===== src/rtl/load_store_unit.sv =====
// Load/store unit: checks RISC-V access alignment, drives a registered
// req/gnt/rvalid data-memory port and returns extended load data with a watchdog.
module load_store_unit #(
  parameter int ADDR_WIDTH     = 32,
  parameter int DATA_WIDTH     = 32,
  parameter int TIMEOUT_CYCLES = 255
) (
  input  logic                  clk,
  input  logic                  reset_n,
  input  logic                  req_valid,
  output logic                  req_ready,
  input  logic                  mem_read,
  input  logic                  mem_write,
  input  logic [2:0]            funct3,
  input  logic [ADDR_WIDTH-1:0] addr,
  input  logic [DATA_WIDTH-1:0] wdata,
  output logic                  resp_valid,
  output logic [DATA_WIDTH-1:0] rdata,
  output logic                  misaligned,
  output logic                  bus_timeout,
  output logic                  dmem_req,
  output logic                  dmem_we,
  output logic [ADDR_WIDTH-1:0] dmem_addr,
  output logic [3:0]            dmem_be,
  output logic [DATA_WIDTH-1:0] dmem_wdata,
  input  logic                  dmem_gnt,
  input  logic                  dmem_rvalid,
  input  logic [DATA_WIDTH-1:0] dmem_rdata,
  output logic [2:0]            dbg_state
);

  // Handshake: a request transfers on the rising edge where req_valid && req_ready
  // and at least one of mem_read/mem_write is set; dmem_req stays high until dmem_gnt.
  typedef enum logic [2:0] {
    S_IDLE = 3'd0,
    S_REQ  = 3'd1,
    S_WAIT = 3'd2,
    S_RESP = 3'd3,
    S_ERR  = 3'd4
  } state_e;

  localparam int CNT_W = $clog2(TIMEOUT_CYCLES + 1);
  localparam logic [CNT_W-1:0] CNT_LAST = CNT_W'(TIMEOUT_CYCLES - 1);

  state_e                  state_q, state_d;
  logic [CNT_W-1:0]        cnt_q, cnt_d;
  logic [1:0]              addr_lo_q, addr_lo_d;
  logic [2:0]              funct3_q, funct3_d;
  logic                    timeout_q, timeout_d;
  logic [DATA_WIDTH-1:0]   rdata_q, rdata_d;
  logic                    dmem_req_q, dmem_req_d;
  logic                    dmem_we_q, dmem_we_d;
  logic [ADDR_WIDTH-1:0]   dmem_addr_q, dmem_addr_d;
  logic [3:0]              dmem_be_q, dmem_be_d;
  logic [DATA_WIDTH-1:0]   dmem_wdata_q, dmem_wdata_d;

  logic                    accept;
  logic                    illegal;
  logic [3:0]              be_calc;
  logic [DATA_WIDTH-1:0]   wdata_calc;
  logic [7:0]              byte_sel;
  logic [15:0]             half_sel;
  logic [DATA_WIDTH-1:0]   load_ext;

  assign accept = req_valid && (state_q == S_IDLE) && (mem_read || mem_write);

  // funct3[1:0] encodes the size for both signed and unsigned forms.
  always_comb begin
    illegal = 1'b0;
    if (mem_read && mem_write) begin
      illegal = 1'b1;
    end else if (mem_read && ((funct3 == 3'd3) || (funct3[2:1] == 2'b11))) begin
      illegal = 1'b1;
    end else if (mem_write && (funct3 > 3'd2)) begin
      illegal = 1'b1;
    end else if ((funct3[1:0] == 2'b01) && addr[0]) begin
      illegal = 1'b1;
    end else if ((funct3[1:0] == 2'b10) && (addr[1:0] != 2'b00)) begin
      illegal = 1'b1;
    end
  end

  always_comb begin
    be_calc    = 4'b1111;
    wdata_calc = wdata;
    case (funct3[1:0])
      2'b00: begin
        be_calc    = 4'b0001 << addr[1:0];
        wdata_calc = {4{wdata[7:0]}};
      end
      2'b01: begin
        be_calc    = addr[1] ? 4'b1100 : 4'b0011;
        wdata_calc = {2{wdata[15:0]}};
      end
      default: begin
        be_calc    = 4'b1111;
        wdata_calc = wdata;
      end
    endcase
  end

  always_comb begin
    byte_sel = dmem_rdata[7:0];
    case (addr_lo_q)
      2'd0:    byte_sel = dmem_rdata[7:0];
      2'd1:    byte_sel = dmem_rdata[15:8];
      2'd2:    byte_sel = dmem_rdata[23:16];
      default: byte_sel = dmem_rdata[31:24];
    endcase
    half_sel = addr_lo_q[1] ? dmem_rdata[31:16] : dmem_rdata[15:0];
    case (funct3_q)
      3'd0:    load_ext = {{24{byte_sel[7]}}, byte_sel};
      3'd4:    load_ext = {24'd0, byte_sel};
      3'd1:    load_ext = {{16{half_sel[15]}}, half_sel};
      3'd5:    load_ext = {16'd0, half_sel};
      default: load_ext = dmem_rdata;
    endcase
  end

  always_comb begin
    state_d      = state_q;
    cnt_d        = cnt_q;
    addr_lo_d    = addr_lo_q;
    funct3_d     = funct3_q;
    timeout_d    = timeout_q;
    rdata_d      = rdata_q;
    dmem_req_d   = dmem_req_q;
    dmem_we_d    = dmem_we_q;
    dmem_addr_d  = dmem_addr_q;
    dmem_be_d    = dmem_be_q;
    dmem_wdata_d = dmem_wdata_q;
    case (state_q)
      S_IDLE: begin
        if (accept) begin
          cnt_d     = '0;
          addr_lo_d = addr[1:0];
          funct3_d  = funct3;
          if (illegal) begin
            state_d   = S_ERR;
            timeout_d = 1'b0;
            rdata_d   = '0;
          end else begin
            state_d      = S_REQ;
            dmem_req_d   = 1'b1;
            dmem_we_d    = mem_write;
            dmem_addr_d  = {addr[ADDR_WIDTH-1:2], 2'b00};
            dmem_be_d    = be_calc;
            dmem_wdata_d = wdata_calc;
          end
        end
      end
      S_REQ: begin
        cnt_d = cnt_q + 1'b1;
        if (dmem_gnt) begin
          dmem_req_d = 1'b0;
          state_d    = dmem_we_q ? S_RESP : S_WAIT;
        end else if (cnt_q == CNT_LAST) begin
          dmem_req_d = 1'b0;
          state_d    = S_ERR;
          timeout_d  = 1'b1;
          rdata_d    = '0;
        end
      end
      S_WAIT: begin
        cnt_d = cnt_q + 1'b1;
        if (dmem_rvalid) begin
          rdata_d = load_ext;
          state_d = S_RESP;
        end else if (cnt_q == CNT_LAST) begin
          state_d   = S_ERR;
          timeout_d = 1'b1;
          rdata_d   = '0;
        end
      end
      S_RESP:  state_d = S_IDLE;
      S_ERR:   state_d = S_IDLE;
      default: state_d = S_IDLE;
    endcase
  end

  always_ff @(posedge clk or negedge reset_n) begin
    if (!reset_n) begin
      state_q      <= S_IDLE;
      cnt_q        <= '0;
      addr_lo_q    <= 2'b00;
      funct3_q     <= 3'd0;
      timeout_q    <= 1'b0;
      rdata_q      <= '0;
      dmem_req_q   <= 1'b0;
      dmem_we_q    <= 1'b0;
      dmem_addr_q  <= '0;
      dmem_be_q    <= 4'b0000;
      dmem_wdata_q <= '0;
    end else begin
      state_q      <= state_d;
      cnt_q        <= cnt_d;
      addr_lo_q    <= addr_lo_d;
      funct3_q     <= funct3_d;
      timeout_q    <= timeout_d;
      rdata_q      <= rdata_d;
      dmem_req_q   <= dmem_req_d;
      dmem_we_q    <= dmem_we_d;
      dmem_addr_q  <= dmem_addr_d;
      dmem_be_q    <= dmem_be_d;
      dmem_wdata_q <= dmem_wdata_d;
    end
  end

  assign req_ready   = (state_q == S_IDLE);
  assign resp_valid  = (state_q == S_RESP) || (state_q == S_ERR);
  assign misaligned  = (state_q == S_ERR) && !timeout_q;
  assign bus_timeout = (state_q == S_ERR) && timeout_q;
  assign rdata       = rdata_q;
  assign dmem_req    = dmem_req_q;
  assign dmem_we     = dmem_we_q;
  assign dmem_addr   = dmem_addr_q;
  assign dmem_be     = dmem_be_q;
  assign dmem_wdata  = dmem_wdata_q;
  assign dbg_state   = state_q;

endmodule

===== config.mk =====
export PLATFORM = ihp-sg13g2
export DESIGN_NAME = load_store_unit
export DESIGN_NICKNAME = d
export VERILOG_FILES = /design/src/rtl/load_store_unit.sv
export SDC_FILE = /design/constraint.sdc
export NUM_CORES = 1
export LEC_CHECK = 0
export BUFFER_PORTS_ARGS = -buffer_cell sg13g2_buf_2
export CORE_MARGIN = 20
export CORE_UTILIZATION = 30
export DETAILED_ROUTE_END_ITERATION = 8
export SETUP_SLACK_MARGIN = 0.02
export SYNTH_ARGS = -nofsm -noshare
export SYNTH_HDL_FRONTEND = slang
export SYNTH_SLANG_ARGS = --single-unit
export TNS_END_PERCENT = 100

===== constraint.sdc =====
create_clock -name clk -period 1.4 [get_ports clk]
set_input_delay 0.14 -clock clk [delete_from_list [all_inputs] [get_ports clk]]
set_output_delay 0.14 -clock clk [all_outputs]
set_load 0.02 [all_outputs]

======== Word-level counts from Yosys, hierarchy flattened ========
Index checks and enable logic that the tools add are counted.
storage, ports and cells
  flip-flop bits (word level) ............. 117
  input port bits ......................... 106
  word-level logic and storage cells ...... 100
cells by class
  $add $sub $neg .......................... 1
  order comparisons ....................... 1
  equal/unequal tests ..................... 20
  shift-type cells ........................ 1
  mux-type cells .......................... 37
  bitwise logic cells ..................... 1
  reductions and logical operators ........ 28
operator list
  kind                                                                   count
  32-bit 2-to-1 mux                                                      5
  32-bit one-hot mux with 4 select lines                                 1
  32-bit one-hot mux with 3 select lines                                 1
  32-bit one-hot mux with 2 select lines                                 1
  8-bit one-hot mux with 3 select lines                                  1
  16-bit 2-to-1 mux                                                      1
  8-bit one-hot mux with 2 select lines                                  1
  1-bit 2-to-1 mux                                                       15
  3-bit 2-to-1 mux                                                       5
  3-bit by 2-bit equality test with 1-bit output, second input constant  3
  3-bit equality test, second input constant                             3
  1-bit logical AND                                                      9
  3-bit one-hot mux with 3 select lines                                  1
  8-bit by 1-bit adder with 8-bit output, second input constant          1
  8-bit equality test, second input constant                             1
  8-bit 2-to-1 mux                                                       1
  4-bit one-hot mux with 2 select lines                                  1
  4-bit AND reduction                                                    2
  2-bit equality test, second input constant                             3
  3-bit by 1-bit equality test with 1-bit output, second input constant  2
  3-bit logical NOT                                                      2
  2-bit != test, second input constant                                   3
  2-bit nonzero test                                                     3
  5-bit AND reduction                                                    1
  other kinds (16)                                                       22

======== Longest topological paths before layout ========
Gate-level depths: netlist of run 1.
  word-level depth ........................ 10
  gate-level depth with buffers ........... 10

======== Least setup slack after synthesis of run 1 ========
Ideal clock, no wire load.
  path kind ............................... register -> register
  start ................................... register state_q[0], in the netlist dbg_state[0]
  end ..................................... register dmem_addr_q[13], in the netlist dmem_addr[13]
  setup time .............................. 122 ps
  data arrival time ....................... 1348 ps
  slack ................................... -70 ps
  stages on the path, launching flop included .. 9
  clock period less this slack ............ 1470 ps
  path through ............................ dfrbpq_1 buf_16 nor3_2 nand3b_1 nor3_2 buf_8 buf_16 buf_16 mux2_1
on the way
  cells in the longest elaborated chain, start to end .. 4
RTL lines
  what                             line  RTL
  start: declaration               45    state_e state_q, state_d;
  start signal: assignment         195   state_q <= state_d;
  3-bit logical NOT *              --
  via req_ready                    11    output logic req_ready,
  1-bit logical AND (2 in a row)   65    assign accept = req_valid && (state_q == S_IDLE) && (mem_read || mem_write);
  3-bit AND reduction (no line) *  --
  end signal: assignment           203   dmem_addr_q <= dmem_addr_d;
  end: declaration                 53    logic [ADDR_WIDTH-1:0] dmem_addr_q, dmem_addr_d;
The timed path passes the listed nets; every way through them passes the cells marked *.
A chain may end at the register's enable or synchronous reset.

======== Final worst setup path of run 1 ========
  start ................................... input port addr[0]
  end ..................................... register dmem_wdata_q[4], in the netlist dmem_wdata[4]
on the way
  cells in the longest elaborated chain, start to end .. 9
  elaborated cells between the ends (all ways) .. 10
  classes of those cells .................. mux (5); bitwise (1); reduce/logical (4)
RTL lines
  what                             line  RTL
  start: declaration               15    input logic [ADDR_WIDTH-1:0] addr,
  2-bit nonzero test               78    end else if ((funct3[1:0] == 2'b10) && (addr[1:0] != 2'b00)) begin
  1-bit logical AND                78
  1-bit 2-to-1 mux                 78
  1-bit 2-to-1 mux *               76    end else if ((funct3[1:0] == 2'b01) && addr[0]) begin
  1-bit 2-to-1 mux *               74    end else if (mem_write && (funct3 > 3'd2)) begin
  1-bit 2-to-1 mux *               72    end else if (mem_read && ((funct3 == 3'd3) || (funct3[2:1] == 2'b11))) begin
  1-bit 2-to-1 mux *               70    if (mem_read && mem_write) begin
  1-bit NOT (no line) *            --
  3-bit AND reduction (no line) *  --
  end signal: assignment           205   dmem_wdata_q <= dmem_wdata_d;
  end: declaration                 55    logic [DATA_WIDTH-1:0] dmem_wdata_q, dmem_wdata_d;
Mark *: on every way between the ends. The rest lies on a longest branch, timed or not.

==> flow_metrics.tcl, run 1 <==
set metrics [dict create \
    status "finished with violations" \
    violations "fanout limit" \
    syn-cell-area_um2 10870 \
    pwr-share-comb_pct 28.9 \
    power.density_nw_per_um2 1097 \
    firstDrtPassIters 4 \
    grt_pass1_wl_um 42070 \
    critPathRequiredTime_ns 1.65 \
    taps 0 \
    synth_ff_type "dfrbpq_1" \
    internal_power_mw 12.22 \
    synth.distinct_cells 30 \
    synth_common_cells "117 x dfrbpq_1, 68 x a21oi_1, 56 x mux2_1" \
    cts-buffers-inserted 49 \
    synth_cells 574 \
    ant_nets 0 \
    wire_per_inst_um 30.39 \
    vias 5391 \
    cts-root-buf "buf_8" \
    ir_worst_vdd_mv 26.42 \
    cts_buffer_depth 3 \
    clk_pin_slew_ns 0.02 \
    cts_tree "done" \
    fin_crit_ns 1.357 \
    reg2reg_from "dbg_state[1]$_DFFE_PN0P_" \
    hold_slack_ns 0.01605 \
    routabilityCongestion 0.5996 \
    critical-path-top-delay-family "buffers and inverters" \
    clkLatencyLatePin_ns 0.37 \
    place_hpwl_um 22330 \
    leakage_nw 1366 \
    finalClockSkew_ns 0.008498 \
    ff2ff_setup_slack_ns 0.07 \
    p_switching_mw 4.625 \
    worst_r2r_path_depth 8 \
    antenna_found_initial 0 \
    numPortBuffers 212 \
    die_area_um2 53050 \
    track_usage_pct 7.073 \
    yosys_register_bits 117 \
    grt_pass1_vias 5752 \
    cap_violations 0 \
    die_w_um 230.3 \
    stdcell_count 947 \
    seqPwrFrac_pct 42.8 \
    drv_slew 0 \
    critPathMaxStageDelay_ns 0.36 \
    setup_viol 0 \
    synth_top_area_share_pct 52.75 \
    drc 0 \
    drv_fanout 1 \
    pwr-share-clk_pct 28.3 \
    wirelength_um 28780 \
    drtIter0Drc 238 \
    critPathBufInv 7 \
    worstHoldStart "addr[1]" \
    switching_share_pct 27.45 \
    slowest_stage "dlygate4sd3_1" \
    grt_overflow 0 \
    fin_crit_sh_pct 96.95 \
    relSlewSlack_pct 86.47 \
    cp_max_fo 8 \
    core_um2 35210 \
    clock_sinks 117 \
    synth_most_common_cell "dfrbpq_1" \
    path_cells "dlygate4sd3_1 > buf_2 > nor3_2 > a221oi_1 > buf_2 > nor3_2 > buf_8 > buf_8 > buf_4 > buf_4 > mux2_1" \
    die_y_um 230.3 \
    fmax_mhz 736.8 \
    hold-path-endpoint "addr_lo_q[1]$_DFFE_PN0P_" \
    path_depth 11 \
    grt_start_max_net_pins 17 \
    tightest_slew_ns 0.3394 \
    dp_cells 842 \
    path_class "input pin to flip-flop" \
    hold_depth 3 \
    synth_area_leaders "dfrbpq_1 53%, mux2_1 9.4%, a21oi_1 5.7%" \
    worstPathArrival_ns 1.60 \
    drt-vias-per-instance 5.693 \
    end_kind "flip-flop" \
    ios 215 \
    hold_viol 0 \
    rows 49 \
    startpoint_type "input pin" \
    fillers 2105 \
    synth.largest_area_cell "dfrbpq_1" \
    fin_nets 1043 \
    ys_warn_count 1 \
    hold_path.class "input pin to flip-flop" \
    layout-drive-gt1-share_pct 32.84 \
    regToRegEndpoint "dmem_wdata[4]$_DFFE_PN0P_" \
    area_delta_synth_final_pct 41.33 \
    cts_max_level 5 \
    avgSynthCellArea_um2 18.93 \
    initial_utilization_pct 30.86 \
    antenna_cells 0 \
    synth.yosys.seq_area_share_pct 52.75 \
]
-- cells in the final DEF, fill, tap and decap left out, types with 3 or more instances in the layout --
cell	count
a21oi_1	68
buf_16	16
nor2b_1	31
and2_1	14
buf_8	41
o21ai_1	20
nand3b_1	16
dfrbpq_1	114
nand4_1	3
xor2_1	7
nand2b_1	4
mux2_1	56
buf_2	224
inv_1	22
a22oi_1	12
or2_1	3
nor3_2	4
dfrbpq_2	3
dlygate4sd3_1	42
a21o_1	41
nand3_1	7
buf_4	9
nand2_1	39
buf_1	78
nor3_1	11
nor2_1	39
a21oi_2	12
-- power groups by stage --
stage	combinational, mW	clock (mW)	sequential (mW)
after floorplan	2.28	0	7.79
after global placement	4.75	0	7.26
after detailed placement	4.81	0	7.24
after CTS	4.90	4.83	7.23
after global routing	5.29	5.01	7.35
final	4.88	4.76	7.21
-- cells by family after synthesis --
kind of cell / after synthesis / share of synthesized area (%)
AOI/OAI and AO/OA: 155 / 15.21
xor gates and xnor gates: 7 / 0.9351
buffers and inverters: 60 / 7.030
DFF: 117 / 52.75
muxes: 58 / 9.718
other: 1 / 0.06679
and+or+nand+nor: 176 / 14.29
-- metrics by stage --
stage	utilization (%)	setup slack, ns	power, mW	cell area (µm²)	setup TNS (ns)
floorplan	-	-0.007252	10.07	10880	-0.02176
global placement	37.06	0.07578	12.00	13050	0
detailed placement	37.08	-0.08008	12.05	13050	-0.4927
CTS	43.47	0.01977	16.95	15300	0
global route	43.62	-0.01027	17.64	15360	-0.04656
finish	43.62	0.04275	16.85	15360	0
-- worst max path at each step --
stage | start | to
after floorplan | dbg_state[1]$_DFFE_PN0P_ | dmem_addr[13]$_DFFE_PN0P_
final | addr[0] | dmem_wdata[4]$_DFFE_PN0P_
after global placement | funct3[0] | rdata[19]$_DFFE_PN0P_
after CTS | dbg_state[1]$_DFFE_PN0P_ | dmem_wdata[4]$_DFFE_PN0P_
after detailed placement | funct3[0] | dmem_wdata[5]$_DFFE_PN0P_
after global routing | addr[0] | dmem_wdata[5]$_DFFE_PN0P_
-- area by class of cell --
type / instances / area [µm²] / share of cell area [%]
Sequential cell: 117 / 5737 / 37.36
Multi-Input combinational cell: 396 / 4378 / 28.51
Timing Repair Buffer: 360 / 3596 / 23.42
Clock buffer: 50 / 1511 / 9.842
Clock inverter: 11 / 59.88 / 0.3899
Inverter: 11 / 59.88 / 0.3899
Tie cell: 2 / 14.52 / 0.09452
-- what timing repair did --
item	CTS	global route
hold endpoints to repair	44	1
hold buffers	41	1
pin swaps	0	3
resized for setup	2	6
setup buffers	0	2
endpoints found under the setup margin	12	33
-- worst min-delay path, cell delays in order --
cell	delay [ns]
buf_2	0.08
nand2_1	0.07
o21ai_1	0.05
-- layer usage --
metal	global-route usage (%)	vias up	wire [µm]
Metal1	-	2821	-
Metal2	16.90	2479	14720
Metal3	11.75	91	13520
Metal4	0.1662	0	534
Metal5	0	-	0
-- flip-flops by register name, indices dropped and copies added (netlist names) --
signal,cells
dmem_wdata,32
rdata,32
dmem_addr,30
cnt_q,8
dmem_be,4
dbg_state,3
funct3_q,3
addr_lo_q,2
dmem_req,1
dmem_we,1
timeout_q,1
(Power assumes the default switching activity.)
==> inputs of run 2 (changes only) <==
Settings changed: CAP_MARGIN set to 20, HOLD_SLACK_MARGIN set to 0.1.
==> run 2 against run 1 <==
  * The flow still finishes with violations (fanout limit)
  * Final cell count increased by 5.9%
  * Via count is 5.1% higher
  * Clock-buffer cell count unchanged
  * First-iteration DRC count rose by 10%
  * Global-route usage is 0.28 points higher
  * Total power up 0.88%
  * Highest routed layer unchanged
==> flow_metrics.tcl, run 2 (synthesized netlist as in run 1, its figures left out) <==
set metrics [dict create \
    grt_overflow 0 \
    clkLatencyLatePin_ns 0.37 \
    worstPathArrival_ns 1.58 \
    end_kind "flip-flop" \
    fillers 2011 \
    final_common_cell "buf_2" \
    fin_crit_ns 1.324 \
    cts-root-buf "buf_8" \
    drt-vias-per-instance 5.648 \
    antenna_found_initial 0 \
    clk_pin_slew_ns 0.02 \
    drv_slew 0 \
    worst_r2r_path_depth 8 \
    place_hpwl_um 22330 \
    track_usage_pct 7.354 \
    startpoint_type "input pin" \
    critPathRequiredTime_ns 1.65 \
    clock_sinks 117 \
    taps 0 \
    setup_tns_ns 0 \
    tightest_slew_ns 0.3386 \
    drc 0 \
    violations "fanout limit" \
    firstDrtPassIters 4 \
    hold_viol 0 \
    drv_fanout 1 \
    cts_buffer_depth 3 \
    grt_pass1_vias 5989 \
    numPortBuffers 212 \
    power.density_nw_per_um2 1042 \
    dp_cells 842 \
    core_um2 35210 \
    setup_viol 0 \
    layout-drive-gt1-share_pct 31.01 \
    fin_nets 1099 \
    cap_violations 0 \
    cts_max_level 5 \
    routabilityCongestion 0.5996 \
    die_area_um2 53050 \
    final_cell_mix "221 x buf_2, 114 x dfrbpq_1, 100 x dlygate4sd3_1" \
    drtIter0Drc 262 \
    wire_per_inst_um 29.94 \
    cts_tree "done" \
    initial_utilization_pct 30.86 \
    antenna_cells 0 \
    die_w_um 230.3 \
    ios 215 \
    stdcell_count 1003 \
    fin_crit_sh_pct 94.59 \
    die_y_um 230.3 \
    ir_worst_vdd_mv 19.65 \
    vias 5665 \
    finalClockSkew_ns 0.008467 \
    fmax_mhz 755.1 \
    wirelength_um 30030 \
    ant_nets 0 \
    relSlewSlack_pct 86.50 \
    cts-buffers-inserted 49 \
    rows 49 \
    cp_max_fo 8 \
    path_class "input pin to flip-flop" \
    grt_pass1_wl_um 43910 \
    area_delta_synth_final_pct 50.09 \
    hold_path.class "input pin to asynchronous set/reset pin" \
    status "finished with violations" \
    grt_start_max_net_pins 17 \
    leakage_nw 1333 \
]
## run 2: cell count changes in the layout (fill, tap and decap cells not counted)
cell	delta
or2_2	+1
buf_8	+1
buf_2	-3
buf_1	-1
buf_4	+1
dlygate4sd3_1	+58
or2_1	-1
## run 2: layout make-up
cell class / count / area [µm²] / area share [%]
Multi-Input combinational cell: 396 / 4380 / 26.86
Clock buffer: 50 / 1511 / 9.267
Timing Repair Buffer: 416 / 4547 / 27.88
Clock inverter: 11 / 59.88 / 0.3671
Sequential cell: 117 / 5737 / 35.18
Tie cell: 2 / 14.52 / 0.08900
Inverter: 11 / 59.88 / 0.3671
## run 2: path summary, 6_finish.rpt
kind,startpoint,end,slack [ns]
worst max-delay path,addr[1],rdata[27]$_DFFE_PN0P_,0.08
worst min-delay path,reset_n,dmem_addr[25]$_DFFE_PN0P_,0.11
worst max register to register,dbg_state[1]$_DFFE_PN0P_,dmem_wdata[4]$_DFFE_PN0P_,0.08
worst min register to register,dmem_wdata[12]$_DFFE_PN0P_,dmem_wdata[12]$_DFFE_PN0P_,0.30
max in group asynchronous,reset_n,cnt_q[7]$_DFFE_PN0P_,0.90
min in group clk,req_valid,dbg_state[0]$_DFFE_PN0P_,0.12
## run 2: layer usage
layer | wire length (µm) | global-route usage, %
Metal2 | 15710 | 17.90
Metal3 | 13690 | 11.90
Metal4 | 629 | 0.2576
Metal5 | 0 | 0
## run 2: worst max-delay path, stage by stage
cell,delay [ns]
dlygate4sd3_1,0.35
buf_2,0.10
nor3_2,0.04
a221oi_1,0.20
buf_1,0.13
o21ai_1,0.11
or2_2,0.19
buf_8,0.10
buf_2,0.09
a21o_1,0.12
## run 2: what timing repair did
item,in CTS,in global routing
resized for setup,2,11
endpoints found under the hold margin,102,3
pin swaps,0,4
hold buffers,97,3
setup endpoints to repair,12,39
setup buffers,0,2
## run 2: through the flow
stage	hold slack [ns]	instance area (µm²)	setup slack, ns	power, mW	util (%)
after floorplan	0.2356	10880	-0.007252	10.07	-
final	0.1130	16310	0.07572	17.00	46.33
after detailed placement	0.2979	13050	-0.08008	12.05	37.08
after CTS	-0.01979	16220	0.01980	17.05	46.07
after global routing	0.1075	16310	-0.01864	17.78	46.33
after global placement	0.2974	13050	0.07578	12.00	37.06
## run 2: power breakdown
group | internal (mW) | switching (mW)
logic | 2.32 | 2.69
clock network | 3.41 | 1.36
registers | 6.58 | 0.631
total | 12.3 | 4.68
==> inputs of run 3 (changes only) <==
Settings changed: CTS_BUF_LIST set to sg13g2_buf_8, PLACE_DENSITY set to 0.52.
==> run 3 against run 2 <==
  * Critical path depth fell by 3
  * Critical path type is now flip-flop to flip-flop
  * Non-clock buffer count fell by 32
  * Clock power fell by 20%
  * Flip-flop and latch count did not move
  * The run still ends with fanout limit unresolved
  * First-iteration DRC count fell by 19%
  * Register-to-register slack barely moved
  * Die area did not move
  * Core utilization fell by 2.6 points
==> flow_metrics.tcl, run 3 (synthesized netlist as in run 1, its figures left out) <==
set metrics [dict create \
    grt_pass1_vias 5842 \
    drv_fanout 1 \
    fillers 2150 \
    clk_pin_slew_ns 0.02 \
    path_class "flip-flop to flip-flop" \
    critPathMaxStageDelay_ns 0.19 \
    critical-path-top-delay-family "simple AND/OR/NAND/NOR gates" \
    cts-root-buf "buf_8" \
    critPathBufInv 3 \
    cp_max_fo 8 \
    fmax_mhz 762.5 \
    firstDrtPassIters 4 \
    clock_sinks 117 \
    hold_path.class "input pin to flip-flop" \
    initial_utilization_pct 30.86 \
    die_y_um 230.3 \
    startpoint_type "flip-flop" \
    track_usage_pct 7.121 \
    rows 49 \
    power_mw 16.00 \
    die_area_um2 53050 \
    wirelength_um 28860 \
    fin_crit_sh_pct 93.68 \
    cts_max_level 5 \
    wire_per_inst_um 29.73 \
    grt_pass1_wl_um 42060 \
    finalClockSkew_ns 0.01110 \
    layout-drive-gt1-share_pct 31.82 \
    die_w_um 230.3 \
    ant_nets 0 \
    status "finished with violations" \
    critPathRequiredTime_ns 1.59 \
    power.density_nw_per_um2 1040 \
    numPortBuffers 212 \
    end_kind "flip-flop" \
    core_um2 35210 \
    ir_worst_vdd_mv 16.51 \
    relSlewSlack_pct 86.66 \
    antenna_found_initial 0 \
    area_delta_synth_final_pct 41.66 \
    vias 5449 \
    final_common_cell "buf_2" \
    rsz0062_at_grt "true" \
    setup_viol 0 \
    grt_start_max_net_pins 17 \
    tightest_slew_ns 0.3345 \
    cap_violations 0 \
    final_cell_mix "224 x buf_2, 114 x dfrbpq_1, 82 x buf_1" \
    violations "fanout limit" \
    worstPathArrival_ns 1.50 \
    antenna_cells 0 \
    cts_tree "done" \
    cts_buffer_depth 3 \
    routabilityCongestion 0.6032 \
    ios 215 \
    drc 0 \
    drtIter0Drc 212 \
    slowest_stage "dfrbpq_2" \
    clkLatencyLatePin_ns 0.31 \
    grt_overflow 0 \
    leakage_nw 1352 \
    drv_slew 0 \
    path_cells "nor3_2 > nand3b_1 > nor3_2 > buf_8 > buf_8 > buf_4 > mux2_1" \
    hold_slack_ns 0.1170 \
    hold_viol 0 \
    taps 0 \
    place_hpwl_um 22190 \
    fin_crit_ns 1.311 \
    fin_nets 1067 \
    drt-vias-per-instance 5.612 \
    cts-buffers-inserted 49 \
]
run 3: changes by cell type in the layout (fill, tap and decap cells not counted), sizes merged:
| cell | before | now |
|---|---|---|
| dlygate4sd3 | 100 | 62 |
| inv | 22 | 23 |
| buf | 366 | 371 |
run 3: metal layers:
metal / wire length [µm] / GRT usage (%)
Metal5: 0 / 0
Metal4: 287 / 0
Metal3: 14070 / 12.43
Metal2: 14510 / 16.43
run 3: final cells by class:
class | count | area, µm² | area share, %
Sequential cell | 117 | 5737 | 37.27
Multi-Input combinational cell | 396 | 4371 | 28.39
Timing Repair Buffer | 384 | 3990 | 25.92
Clock buffer | 49 | 1156 | 7.508
Clock inverter | 12 | 65.32 | 0.4243
Inverter | 11 | 59.88 | 0.3890
Tie cell | 2 | 14.52 | 0.09429
run 3: stage by stage:
stage / cell area (µm²) / utilization (%) / setup TNS (ns) / std cells / worst slack (ns)
after floorplan: 10880 / - / -0.02176 / 575 / -0.007252
final: 15390 / 43.72 / 0 / 971 / 0.08853
after global placement: 13060 / 37.10 / 0 / 841 / 0.04993
after global routing: 15390 / 43.72 / 0 / 971 / 0.009142
after CTS: 15240 / 43.30 / 0 / 961 / 0.05195
after detailed placement: 13060 / 37.10 / 0 / 841 / 0.03130
run 3: final timing paths:
check	from	end	slack (ns)	cells past startpoint
min in group asynchronous	reset_n	funct3_q[2]$_DFFE_PN0P_	0.21	2
max in group asynchronous	reset_n	dmem_wdata[29]$_DFFE_PN0P_	0.79	3
min reg2reg	dbg_state[2]$_DFFE_PN0P_	dbg_state[1]$_DFFE_PN0P_	0.29	1
max	dbg_state[2]$_DFFE_PN0P_	dmem_addr[30]$_DFFE_PN0P_	0.09	7
min	dmem_gnt	dbg_state[1]$_DFFE_PN0P_	0.12	3
max reg2reg	dbg_state[2]$_DFFE_PN0P_	dmem_addr[30]$_DFFE_PN0P_	0.09	7
run 3: worst register-to-register path, stage by stage, from the launching register on:
cell	delay, ns
dfrbpq_2	0.19
nor3_2	0.15
nand3b_1	0.16
nor3_2	0.18
buf_8	0.14
buf_8	0.09
buf_4	0.12
mux2_1	0.16
run 3: timing repair:
| action | CTS | global route |
|---|---|---|
| resized for setup | 0 | 10 |
| endpoints found under the setup margin | 0 | 18 |
| hold endpoints to repair | 60 | 3 |
| hold buffers | 59 | 3 |
| setup buffers | 0 | 7 |
run 3: power by group:
part | switching, mW | internal, mW
registers | 0.593 | 6.58
logic | 2.68 | 2.34
clock network | 1.23 | 2.58
